This run uses the IHP SG13G2 PDK with a modified .lib file. The gates' delay, capacitance and power values were changed, so the results differ from those of the original IHP SG13G2. The other PDK files (.lef, .gds, wire RC) are unchanged.

### src/rtl/bus_invert_pipe.sv
// Two-stage bus pipeline with optional bus-invert coding and a saturating
// count of wire transitions on {binv, B} for switching-activity comparison.
module bus_invert_pipe #(
  parameter int W  = 8,
  parameter int CW = 16
) (
  input  logic          ck,
  input  logic          rst,
  input  logic          mode,
  input  logic          in_valid,
  input  logic [W-1:0]  A,
  input  logic          clr_count,
  output logic [W-1:0]  B,
  output logic          binv,
  output logic [W-1:0]  C,
  output logic          out_valid,
  output logic [CW-1:0] tcount
);

  localparam int DW = $clog2(W + 1);
  localparam int TW = $clog2(W + 2);
  localparam int SW = ((CW > TW) ? CW : TW) + 1;
  localparam logic [DW-1:0] HALF    = DW'(W / 2);
  localparam logic [SW-1:0] SAT_MAX = {{(SW - CW){1'b0}}, {CW{1'b1}}};

  function automatic logic [DW-1:0] f_pop_w(input logic [W-1:0] v);
    logic [DW-1:0] n;
    n = '0;
    for (int i = 0; i < W; i++) n = n + DW'(v[i]);
    return n;
  endfunction

  function automatic logic [TW-1:0] f_pop_w1(input logic [W:0] v);
    logic [TW-1:0] n;
    n = '0;
    for (int i = 0; i <= W; i++) n = n + TW'(v[i]);
    return n;
  endfunction

  logic [W-1:0]  r_b;
  logic          r_binv;
  logic          r_valid1;
  logic [W-1:0]  r_c;
  logic          r_out_valid;
  logic [CW-1:0] r_tcount;

  logic [DW-1:0] w_d;
  logic          w_inv;
  logic [W-1:0]  w_b_next;
  logic          w_binv_next;
  logic [TW-1:0] w_t;
  logic [SW-1:0] w_sum;
  logic [CW-1:0] w_tcount_next;

  // Encode: invert only on a strict majority of toggling wires; a tie keeps
  // true polarity. With no valid word the bus holds, so w_t comes out zero.
  always_comb begin
    w_d           = f_pop_w(A ^ r_b);
    w_inv         = mode && (w_d > HALF);
    w_b_next      = r_b;
    w_binv_next   = r_binv;
    if (in_valid) begin
      w_b_next    = w_inv ? ~A : A;
      w_binv_next = w_inv;
    end
    w_t           = f_pop_w1({w_binv_next, w_b_next} ^ {r_binv, r_b});
    w_sum         = SW'(r_tcount) + SW'(w_t);
    w_tcount_next = (w_sum > SAT_MAX) ? {CW{1'b1}} : w_sum[CW-1:0];
  end

  // NOTE: state is assigned with <= so every register samples pre-edge values;
  // the async reset clears all of it without waiting for a clock edge.
  always_ff @(posedge ck or negedge rst) begin
    if (!rst) begin
      r_b         <= '0;
      r_binv      <= 1'b0;
      r_valid1    <= 1'b0;
      r_c         <= '0;
      r_out_valid <= 1'b0;
      r_tcount    <= '0;
    end else begin
      r_b         <= w_b_next;
      r_binv      <= w_binv_next;
      r_valid1    <= in_valid;
      if (r_valid1) r_c <= r_b ^ {W{r_binv}};
      r_out_valid <= r_valid1;
      r_tcount    <= clr_count ? '0 : w_tcount_next;
    end
  end

  assign B         = r_b;
  assign binv      = r_binv;
  assign C         = r_c;
  assign out_valid = r_out_valid;
  assign tcount    = r_tcount;

endmodule

### config.mk
export PLATFORM = ihp-sg13g2
export DESIGN_NAME = bus_invert_pipe
export DESIGN_NICKNAME = d
export VERILOG_FILES = /design/src/rtl/bus_invert_pipe.sv
export SDC_FILE = /design/constraint.sdc
export NUM_CORES = 1
export LEC_CHECK = 0
export ABC_AREA = 1
export BUFFER_PORTS_ARGS = -buffer_cell sg13g2_buf_2
export CORE_ASPECT_RATIO = 0.6
export CORE_MARGIN = 18
export CORE_UTILIZATION = 45
export CTS_BUF_LIST = sg13g2_buf_16
export DETAILED_ROUTE_END_ITERATION = 7
export LIB_FILES = /design/modified/sg13g2_stdcell_typ_1p20V_25C.lib
export PLACE_DENSITY = 0.74
export SLEW_MARGIN = 30
export SYNTH_ARGS = -nofsm -noshare
export SYNTH_HDL_FRONTEND = slang
export SYNTH_SLANG_ARGS = --single-unit
### constraint.sdc
create_clock -name ck -period 9.9 [get_ports ck]
set_clock_uncertainty 0.1 [all_clocks]
set_input_delay 1.98 -clock ck [delete_from_list [all_inputs] [get_ports ck]]
set_output_delay 1.98 -clock ck [all_outputs]
set_load 0.02 [all_outputs]
### ihp-sg13g2_excerpts/config.mk
# Excerpt of ihp-sg13g2/config.mk
# A value set with ?= is a default, which the design's own settings replace.
export DONT_USE_CELLS += \
sg13g2_lgcp_1 \
sg13g2_sighold \
sg13g2_slgcp_1 \
sg13g2_dfrbp_2
export MIN_ROUTING_LAYER    ?= Metal2
export MAX_ROUTING_LAYER    ?= Metal5
### ihp-sg13g2_excerpts/tech.lef
# Excerpt of ihp-sg13g2/lef/sg13g2_tech.lef
LAYER Metal1
  TYPE ROUTING ;
  DIRECTION HORIZONTAL ;
  PITCH 0.42 ;
  WIDTH 0.16 ;
END Metal1
LAYER Metal2
  TYPE ROUTING ;
  DIRECTION VERTICAL ;
  PITCH 0.48 ;
  WIDTH 0.20 ;
END Metal2
LAYER Metal3
  TYPE ROUTING ;
  DIRECTION HORIZONTAL ;
  PITCH 0.42 ;
  WIDTH 0.20 ;
END Metal3
LAYER Metal4
  TYPE ROUTING ;
  DIRECTION VERTICAL ;
  PITCH 0.48 ;
  WIDTH 0.20 ;
END Metal4
LAYER Metal5
  TYPE ROUTING ;
  DIRECTION HORIZONTAL ;
  PITCH 0.42 ;
  WIDTH 0.20 ;
END Metal5
# Excerpt of ihp-sg13g2/lef/sg13g2_stdcell.lef
SITE CoreSite
  CLASS CORE ;
  SIZE 0.48 BY 3.78 ;
END CoreSite
### ihp-sg13g2_excerpts/setRC.tcl
# Excerpt of ihp-sg13g2/setRC.tcl
# Resistance in kohm and capacitance in pF, per um of wire. Final timing uses extracted values instead.
set_layer_rc -layer Metal2 -resistance 2.53519E-03 -capacitance 1.69121E-04
set_layer_rc -layer Metal3 -resistance 1.54329E-03 -capacitance 1.82832E-04
set_layer_rc -layer Metal4 -resistance 6.31424E-04 -capacitance 1.66454E-04
set_layer_rc -layer Metal5 -resistance 6.84051E-04 -capacitance 8.57431E-05
set_wire_rc -signal -resistance 2.07259E-03 -capacitance 1.73072E-04
set_wire_rc -clock -resistance 2.48603E-03 -capacitance 1.44812E-04
### ihp-sg13g2_excerpts/modified/cells.lib
/* modified .lib (not the original values) */
/* Excerpt of the modified library that the flow read. Cells: for some kinds of gate, the type with
   the most instances after synthesis. Some cells of the worst setup path after synthesis are
   included. Delay tables are given for some arcs of that path, cut to the rows and columns near its
   slews and loads. Further tables are examples, with their first few index points only. Everything
   else is left out. */
/* /design/modified/sg13g2_stdcell_typ_1p20V_25C.lib (modified) */
library (sg13g2_stdcell_typ_1p20V_25C) {
  delay_model : table_lookup;
  capacitive_load_unit (1,pf);
  leakage_power_unit : "1pW";
  time_unit : "1ns";
  voltage_unit : "1V";
  nom_voltage : 1.2;
  power_lut_template (POWER_7x7ds1) {
    variable_1 : input_transition_time;
    variable_2 : total_output_net_capacitance;
  }
  lu_table_template (TIMING_DELAY_7x7ds1) {
    variable_1 : input_net_transition;
    variable_2 : total_output_net_capacitance;
  }
  power_lut_template (passive_POWER_7x1ds1) {
    variable_1 : input_transition_time;
  }
  cell (sg13g2_a21oi_1) {
    area : 9.072;
    cell_leakage_power : 101.885;
    pin (Y) {
      direction : "output";
      function : "!((A1*A2)+B1)";
      internal_power () {
        related_pin : "B1";
        rise_power (POWER_7x7ds1) {
          index_1 ("0.0186, 0.0966, 0.174");
          index_2 ("0.001, 0.0234, 0.039");
          values ( \
            "0.00268983, 0.00322651, 0.003177", \
            "0.00261853, 0.00292801, 0.00298562", \
            "0.00280324, 0.0028362, 0.00290756" \
          );
        }
      }
    }
    pin (A1) {
      direction : "input";
      capacitance : 0.00316462;
      rise_capacitance : 0.00313522;
      fall_capacitance : 0.00319402;
    }
    pin (A2) {
      direction : "input";
      capacitance : 0.00320196;
      rise_capacitance : 0.00325061;
      fall_capacitance : 0.00315332;
    }
    pin (B1) {
      direction : "input";
      capacitance : 0.0030222;
      rise_capacitance : 0.00309624;
      fall_capacitance : 0.00294818;
    }
  }
  cell (sg13g2_a21oi_2) {
    area : 14.5152;
    pin (Y) {
      direction : "output";
      function : "!((A1*A2)+B1)";
      timing () {
        related_pin : "A1";
        timing_sense : negative_unate;
        timing_type : combinational;
        cell_fall (TIMING_DELAY_7x7ds1) {
          index_1 ("0.0966, 0.174, 0.3294");
          index_2 ("0.001, 0.0468");
          values ( \
            "0.0669101, 0.184443", \
            "0.0846986, 0.223113", \
            "0.109145, 0.28441" \
          );
        }
      }
    }
    pin (A1) {
      direction : "input";
      capacitance : 0.00610369;
      rise_capacitance : 0.00604602;
      fall_capacitance : 0.00616136;
    }
    pin (A2) {
      direction : "input";
      capacitance : 0.00638429;
      rise_capacitance : 0.00647993;
      fall_capacitance : 0.00628866;
    }
    pin (B1) {
      direction : "input";
      capacitance : 0.00592212;
      rise_capacitance : 0.00607073;
      fall_capacitance : 0.00577349;
    }
  }
  cell (sg13g2_buf_1) {
    area : 7.2576;
    cell_leakage_power : 65.087;
    pin (X) {
      direction : "output";
      function : "A";
    }
    pin (A) {
      direction : "input";
      capacitance : 0.00264817;
      rise_capacitance : 0.00268249;
      fall_capacitance : 0.00261384;
    }
  }
  cell (sg13g2_buf_4) {
    area : 14.5152;
    pin (X) {
      direction : "output";
      function : "A";
      timing () {
        related_pin : "A";
        timing_sense : positive_unate;
        timing_type : combinational;
        cell_fall (TIMING_DELAY_7x7ds1) {
          index_1 ("0.0186, 0.0966, 0.174");
          index_2 ("0.001, 0.0936, 0.156");
          values ( \
            "0.0892958, 0.181104, 0.231744", \
            "0.142778, 0.236029, 0.286894", \
            "0.178071, 0.274304, 0.325123" \
          );
        }
      }
    }
    pin (A) {
      direction : "input";
      capacitance : 0.00433152;
      rise_capacitance : 0.00451526;
      fall_capacitance : 0.00414778;
    }
  }
  cell (sg13g2_dfrbpq_1) {
    area : 48.9888;
    cell_leakage_power : 520.726;
    pin (Q) {
      direction : "output";
      function : "IQ";
      timing () {
        related_pin : "CLK";
        timing_sense : non_unate;
        timing_type : rising_edge;
        cell_rise (TIMING_DELAY_7x7ds1) {
          index_1 ("0.0186, 0.0966");
          index_2 ("0.001, 0.0234, 0.039");
          values ( \
            "0.181322, 0.257005, 0.307252", \
            "0.224904, 0.301254, 0.351635" \
          );
        }
      }
    }
    pin (CLK) {
      direction : "input";
      capacitance : 0.00324053;
      rise_capacitance : 0.00347414;
      fall_capacitance : 0.00296797;
      internal_power () {
        rise_power (passive_POWER_7x1ds1) {
          index_1 ("0.0186, 0.0966, 0.174");
          values ( \
            "0.00994212, 0.00959445, 0.00961821" \
          );
        }
      }
    }
    pin (D) {
      direction : "input";
      capacitance : 0.00166096;
      rise_capacitance : 0.00164915;
      fall_capacitance : 0.00167277;
    }
    pin (RESET_B) {
      direction : "input";
      capacitance : 0.00595139;
      rise_capacitance : 0.00596301;
      fall_capacitance : 0.0059417;
    }
    ff (IQ,IQN) {
      clear : "RESET_B'";
      clocked_on : "CLK";
      next_state : "D";
    }
  }
  cell (sg13g2_inv_1) {
    area : 5.4432;
    cell_leakage_power : 35.2818;
    pin (Y) {
      direction : "output";
      function : "!(A)";
      timing () {
        related_pin : "A";
        timing_sense : negative_unate;
        timing_type : combinational;
        cell_fall (TIMING_DELAY_7x7ds1) {
          index_1 ("0.0186, 0.0966, 0.174");
          index_2 ("0.001, 0.0234");
          values ( \
            "0.0296269, 0.107501", \
            "0.0591295, 0.175596", \
            "0.0751061, 0.226324" \
          );
        }
      }
    }
    pin (A) {
      direction : "input";
      capacitance : 0.0025807;
      rise_capacitance : 0.00262728;
      fall_capacitance : 0.00253414;
    }
  }
  cell (sg13g2_nand2_2) {
    area : 10.8864;
    cell_leakage_power : 83.5094;
    pin (Y) {
      direction : "output";
      function : "!(A*B)";
      timing () {
        related_pin : "A";
        timing_sense : negative_unate;
        timing_type : combinational;
        cell_fall (TIMING_DELAY_7x7ds1) {
          index_1 ("0.0186, 0.0966, 0.174, 0.3294");
          index_2 ("0.001, 0.0468");
          values ( \
            "0.0546852, 0.253119", \
            "0.0958685, 0.334673", \
            "0.119105, 0.405511", \
            "0.150381, 0.516961" \
          );
        }
      }
    }
    pin (A) {
      direction : "input";
      capacitance : 0.00754869;
      rise_capacitance : 0.0076737;
      fall_capacitance : 0.00742369;
    }
    pin (B) {
      direction : "input";
      capacitance : 0.00771273;
      rise_capacitance : 0.00803562;
      fall_capacitance : 0.00738983;
    }
  }
  cell (sg13g2_nor2_1) {
    area : 7.2576;
    cell_leakage_power : 79.6066;
    pin (Y) {
      direction : "output";
      function : "!(A+B)";
    }
    pin (A) {
      direction : "input";
      capacitance : 0.00304068;
      rise_capacitance : 0.00301218;
      fall_capacitance : 0.00306918;
    }
    pin (B) {
      direction : "input";
      capacitance : 0.00291906;
      rise_capacitance : 0.00299277;
      fall_capacitance : 0.00284534;
    }
  }
  cell (sg13g2_nor2b_1) {
    area : 9.072;
    pin (Y) {
      direction : "output";
      function : "!(A+!B_N)";
      timing () {
        related_pin : "A";
        timing_sense : negative_unate;
        timing_type : combinational;
        cell_rise (TIMING_DELAY_7x7ds1) {
          index_1 ("0.0186, 0.0966, 0.174");
          index_2 ("0.001, 0.0234");
          values ( \
            "0.0551023, 0.262217", \
            "0.0908764, 0.317242", \
            "0.110161, 0.369411" \
          );
        }
      }
    }
    pin (A) {
      direction : "input";
      capacitance : 0.00292348;
      rise_capacitance : 0.00299738;
      fall_capacitance : 0.00284958;
    }
    pin (B_N) {
      direction : "input";
      capacitance : 0.00226593;
      rise_capacitance : 0.00229613;
      fall_capacitance : 0.00223574;
    }
  }
  cell (sg13g2_o21ai_1) {
    area : 9.072;
    cell_leakage_power : 117.775;
    pin (Y) {
      direction : "output";
      function : "!((A1+A2)*B1)";
      timing () {
        related_pin : "A1";
        timing_sense : negative_unate;
        timing_type : combinational;
        cell_rise (TIMING_DELAY_7x7ds1) {
          index_1 ("0.0186, 0.0966, 0.174");
          index_2 ("0.001, 0.0234");
          values ( \
            "0.0701836, 0.234808", \
            "0.100116, 0.268834", \
            "0.119578, 0.297953" \
          );
        }
      }
    }
    pin (A1) {
      direction : "input";
      capacitance : 0.00387728;
      rise_capacitance : 0.00398381;
      fall_capacitance : 0.00377076;
    }
    pin (A2) {
      direction : "input";
      capacitance : 0.00384169;
      rise_capacitance : 0.00405667;
      fall_capacitance : 0.00362671;
    }
    pin (B1) {
      direction : "input";
      capacitance : 0.00369107;
      rise_capacitance : 0.00379456;
      fall_capacitance : 0.00358759;
    }
  }
  cell (sg13g2_xnor2_1) {
    area : 14.5152;
    cell_leakage_power : 210.348;
    pin (Y) {
      direction : "output";
      function : "!(A^B)";
      timing () {
        related_pin : "A";
        timing_sense : non_unate;
        timing_type : combinational;
        cell_rise (TIMING_DELAY_7x7ds1) {
          index_1 ("0.0186, 0.0966");
          index_2 ("0.001, 0.0234");
          values ( \
            "0.0592917, 0.203192", \
            "0.0893122, 0.238255" \
          );
        }
      }
      internal_power () {
        related_pin : "B";
        rise_power (POWER_7x7ds1) {
          index_1 ("0.0186, 0.0966");
          index_2 ("0.001, 0.0234, 0.039");
          values ( \
            "0.00564781, 0.00562434, 0.0054962", \
            "0.0054084, 0.00552034, 0.00549314" \
          );
        }
      }
    }
    pin (A) {
      direction : "input";
      capacitance : 0.00685858;
      rise_capacitance : 0.00689908;
      fall_capacitance : 0.00681809;
    }
    pin (B) {
      direction : "input";
      capacitance : 0.00620774;
      rise_capacitance : 0.00623372;
      fall_capacitance : 0.00618175;
    }
  }
}
Results with the modified .lib:
======== The excerpt's cells in the synthesized netlist ========
instances and area
  library cell                   count  area of all instances (um^2)
  nor2_1                         45     326.6
  inv_1                          45     244.9
  xnor2_1                        39     566.1
  a21oi_1                        37     335.7
  dfrbpq_1                       35     1714.6
  o21ai_1                        27     244.9
  a21oi_2                        13     188.7
  nor2b_1                        8      72.6
  buf_1                          6      43.5
  nand2_2                        3      32.7
  buf_4                          1      14.5
  types not in the excerpt (13)  40     451.5
  total                          299    4236.4

======== Worst setup path after synthesis, arc by arc ========
No wires, ideal clock.
launch
  path type ............................... input to register
  input arrival ........................... 1.9800 ns
arc by arc
  library cell      timing arc  edges         input transition (ns)  load (pF)  cell delay (ns)  output arrival (ns)
  xnor2_1           A to Y      fall to rise  0.0000                 0.0225     0.1893           2.1693
  xnor2_1           A to Y      rise to fall  0.2467                 0.0098     0.1729           2.3422
  xnor2_1           B to Y      fall to fall  0.1086                 0.0090     0.1535           2.4956
  xnor2_1           B to Y      fall to fall  0.1027                 0.0098     0.1551           2.6508
  xnor2_1           B to Y      fall to fall  0.0920                 0.0060     0.1342           2.7850
  nor2b_1           A to Y      fall to rise  0.0678                 0.0066     0.1326           2.9176
  inv_1             A to Y      rise to fall  0.1263                 0.0036     0.0802           2.9978
  o21ai_1           B1 to Y     fall to rise  0.0552                 0.0031     0.0479           3.0458
  a21oi_1           A1 to Y     rise to fall  0.0813                 0.0036     0.0790           3.1247
  o21ai_1           A2 to Y     fall to rise  0.0550                 0.0027     0.0885           3.2132
  buf_1             A to X      rise to rise  0.0721                 0.0378     0.2556           3.4689
  a21oi_1           A1 to Y     rise to fall  0.2314                 0.0062     0.1347           3.6035
  [... 6 more ...]  --          --            --                     --         --               --
  a21oi_1           B1 to Y     rise to fall  0.1388                 0.0090     0.0864           4.6300
  xnor2_1           B to Y      fall to fall  0.1061                 0.0106     0.1599           4.7899
  o21ai_1           A1 to Y     fall to rise  0.0924                 0.0123     0.1833           4.9732
  a21oi_2           A1 to Y     rise to fall  0.1702                 0.0180     0.1348           5.1080
  nor4_2            D to Y      fall to rise  0.0989                 0.0139     0.2586           5.3666
  nand2_2           A to Y      rise to fall  0.2846                 0.0172     0.2628           5.6294
  nor4_2            D to Y      fall to rise  0.2051                 0.0107     0.2678           5.8972
  nand2_2           A to Y      rise to fall  0.2662                 0.0182     0.2628           6.1601
  inv_4             A to Y      fall to rise  0.2052                 0.0146     0.0877           6.2478
  nand2_2           A to Y      rise to fall  0.0757                 0.0105     0.1321           6.3799
  buf_4             A to X      fall to fall  0.1283                 0.0616     0.2191           6.5990
  a21oi_2           A1 to Y     fall to rise  0.0899                 0.0016     0.0706           6.6696
end of the path
  arrival ................................. 6.6696 ns
  data required time ...................... 9.6460 ns
  setup slack ............................. 2.9764 ns

Results with the modified .lib:
==> flow_summary.yaml <==
critical_path:
  cp.required_ns: 9.90
  critPathTopFamily: "simple AND/OR/NAND/NOR gates"
  cpMostUsedCell: "xnor2_1"
  cp_slowest_stage_delay_ns: 0.37
  worst-setup-path-type: "in2reg"
  critPathBufInv: 8
  cp_data_arrival_time_ns: 8.23
  worstSetupStartpointType: "primary input"
  worstPathMaxFanout: 8
  slowest_stage: "buf_1"
  endpoint_kind: "flop"
global_route:
  grt_overflow: 0
  grt_pass1_wl_microns: 13100
  antenna_found_initial: 0
  track_usage_pct: 6.49
  grt_pass1_vias: 2106
  grt_max_degree: 9
timing:
  slew_viol_final: 0
  rsz0062_at_grt: "false"
  fin_tns_setup_ns: 0
  drv_fanout: 0
  period_minus_slack_ns: 8.23
  fin_crit_sh_pct: 83.1
  setup_viol: 0
  worst_pin_slew_ns: 0.367
  hold_viol_final: 0
  max_freq_ghz: 0.121
  slew_headroom_pct: 85.4
layout:
  final_cells: 365
  layout.nets: 375
  n_fill_cell: 492
  syn_to_final_growth_pct: 21.0
  drive_gt1_share_pct: 23.0
  diodes: 0
  fin_area_sq_um: 5130
yosys:
  netlist_instances: 299
  synth-seq-cells: 35
  synthesis.area_sq_um: 4240
  yosys_warnings: 1
  synth_ff_type: "dfrbpq_1"
  syn_area_per_cell_sq_um: 14.2
  syn_nets: 312
  yosysSeqAreaShare_pct: 40.5
  ys_types: 24
floorplanning:
  taps: 0
  ios: 47
  start_util_pct: 47.3
  dieArea_sq_um: 17900
  die_w_microns: 161
  row_count: 19
  die_h_microns: 111
  core_sq_um: 8960
routing:
  drc_errors: 0
  first_pass_iters: 4
  metal4WireLength_microns: 120
  vias_per_cell: 5.65
  ant_nets: 0
  routedWlPerCell_microns: 22.0
  num_vias: 2062
  wirelength_microns: 8040
  drtIter0Drc: 140
  wl_metal3_microns: 3690
  metal2Wirelength_microns: 4230
clock_tree:
  cts_buffers: 9
  cts_root_buf: "buf_16"
  path_clk_slew_ns: 0.03
  postCtsHoldBufs: 0
  cts_sinks: 35
  cts_tree: "done"
  cts_setup_buffers: 0
  cts_resized: 0
  h-tree-depth: 3
  clock_path_buffers: 2
  clk_latency_ns: 0.26
placement:
  place_congestion: 0.475
  hpwl_microns: 6570
  numPortBuffers: 46
  placed_cell_area_sq_um: 4690
  placed_cells: 351
min_path:
  hp-class: "reg2reg"
outcome:
  status: "finished, final reports clean"
job:
  maxCapViolations: 0
-- cells in the final DEF, fill, tap and decap left out, types with 5 or more instances in the layout --
| cell type | count |
|---|---|
| dfrbpq_1 | 35 |
| nor2_1 | 45 |
| a21oi_1 | 37 |
| buf_16 | 9 |
| buf_2 | 46 |
| o21ai_1 | 27 |
| a22oi_1 | 7 |
| nor2b_1 | 8 |
| buf_1 | 13 |
| inv_1 | 50 |
| xor2_1 | 5 |
| a21oi_2 | 13 |
| nor3_1 | 7 |
| xnor2_1 | 39 |
-- per-stage QoR --
step	hold WS (ns)	worst slack, ns	util (%)
floorplan	0.200	2.98	-
global route	0.299	0.867	57.2
global placement	0.265	1.86	52.3
detailed placement	0.267	1.50	52.3
finish	0.284	1.67	57.2
CTS	0.278	1.68	57.2
-- Yosys cell counts (2+ instances only) --
library cell   n  area (sq um)
a21o_1         3          38.1
a21oi_1       37           336
a21oi_2       13           189
a22oi_1        7          75.9
buf_1          6          43.5
dfrbpq_1      35          1710
inv_1         45           245
inv_2          4          29.0
nand2_2        3          32.7
nand2b_1       2          18.1
nand3_1        2          18.1
nor2_1        45           327
nor2_2         4          43.5
nor2b_1        8          72.6
nor3_1         7          63.5
nor4_2         2          43.5
o21ai_1       27           245
xnor2_1       39           566
xor2_1         5          72.6
-- tightest hold or removal path, delay by kind of cell (launching register included) --
| kind | cells | cell delay (ns) |
|---|---|---|
| simple gates | 1 | 0.09 |
| compound gates | 1 | 0.05 |
| flops | 1 | 0.21 |
-- registers in the layout, summed over array words and instances (netlist names) --
signal     cells
B              8
out_valid      1
binv           1
r_valid1       1
C              8
tcount        16
-- routing by layer --
metal   up-vias  part of all wire (%)  GRT usage (%)
Metal3       31                    46           10.2
Metal2      909                    53           16.5
Metal4        0                   1.5              0
Metal5        -                     0              0
Metal1     1122                     -              -
-- cells by family (layout without fill, tap and decap cells) --
| kind of cell | count (synthesis) | after routing | synth area share (%) |
|---|---|---|---|
| AO/OA/AOI/OAI | 87 | 87 | 20.9 |
| AND/OR/NAND/NOR | 76 | 76 | 15.5 |
| buffers and inverters | 57 | 123 | 8.09 |
| XOR/XNOR | 44 | 44 | 15.1 |
| flip-flops | 35 | 35 | 40.5 |
-- area by class of cell --
| type | count | area (sq um) | area share [%] |
|---|---|---|---|
| Clock buffer | 9 | 408 | 7.96 |
| Timing Repair Buffer | 59 | 512 | 9.98 |
| Clock inverter | 5 | 27.2 | 0.531 |
| Multi-Input combinational cell | 207 | 2180 | 42.5 |
| Inverter | 50 | 285 | 5.56 |
| Sequential cell | 35 | 1710 | 33.5 |
-- path summary, 6_finish.rpt --
check | slack, ns | end | from | depth (start not counted)
min reg2reg | 0.28 | C[7] | C[7] | 2
min | 0.28 | C[7] | C[7] | 2
min in group asynchronous | 1.97 | tcount[14] | rst | 1
max in group asynchronous | 6.88 | B[1] | rst | 3
max | 1.67 | tcount[0] | A[0] | 33
max reg2reg | 3.16 | tcount[0] | B[3] | 33
Power is left out: the tool's default activity adds up to more than one toggle a clock period on the data nets, which glitch-free logic cannot reach.
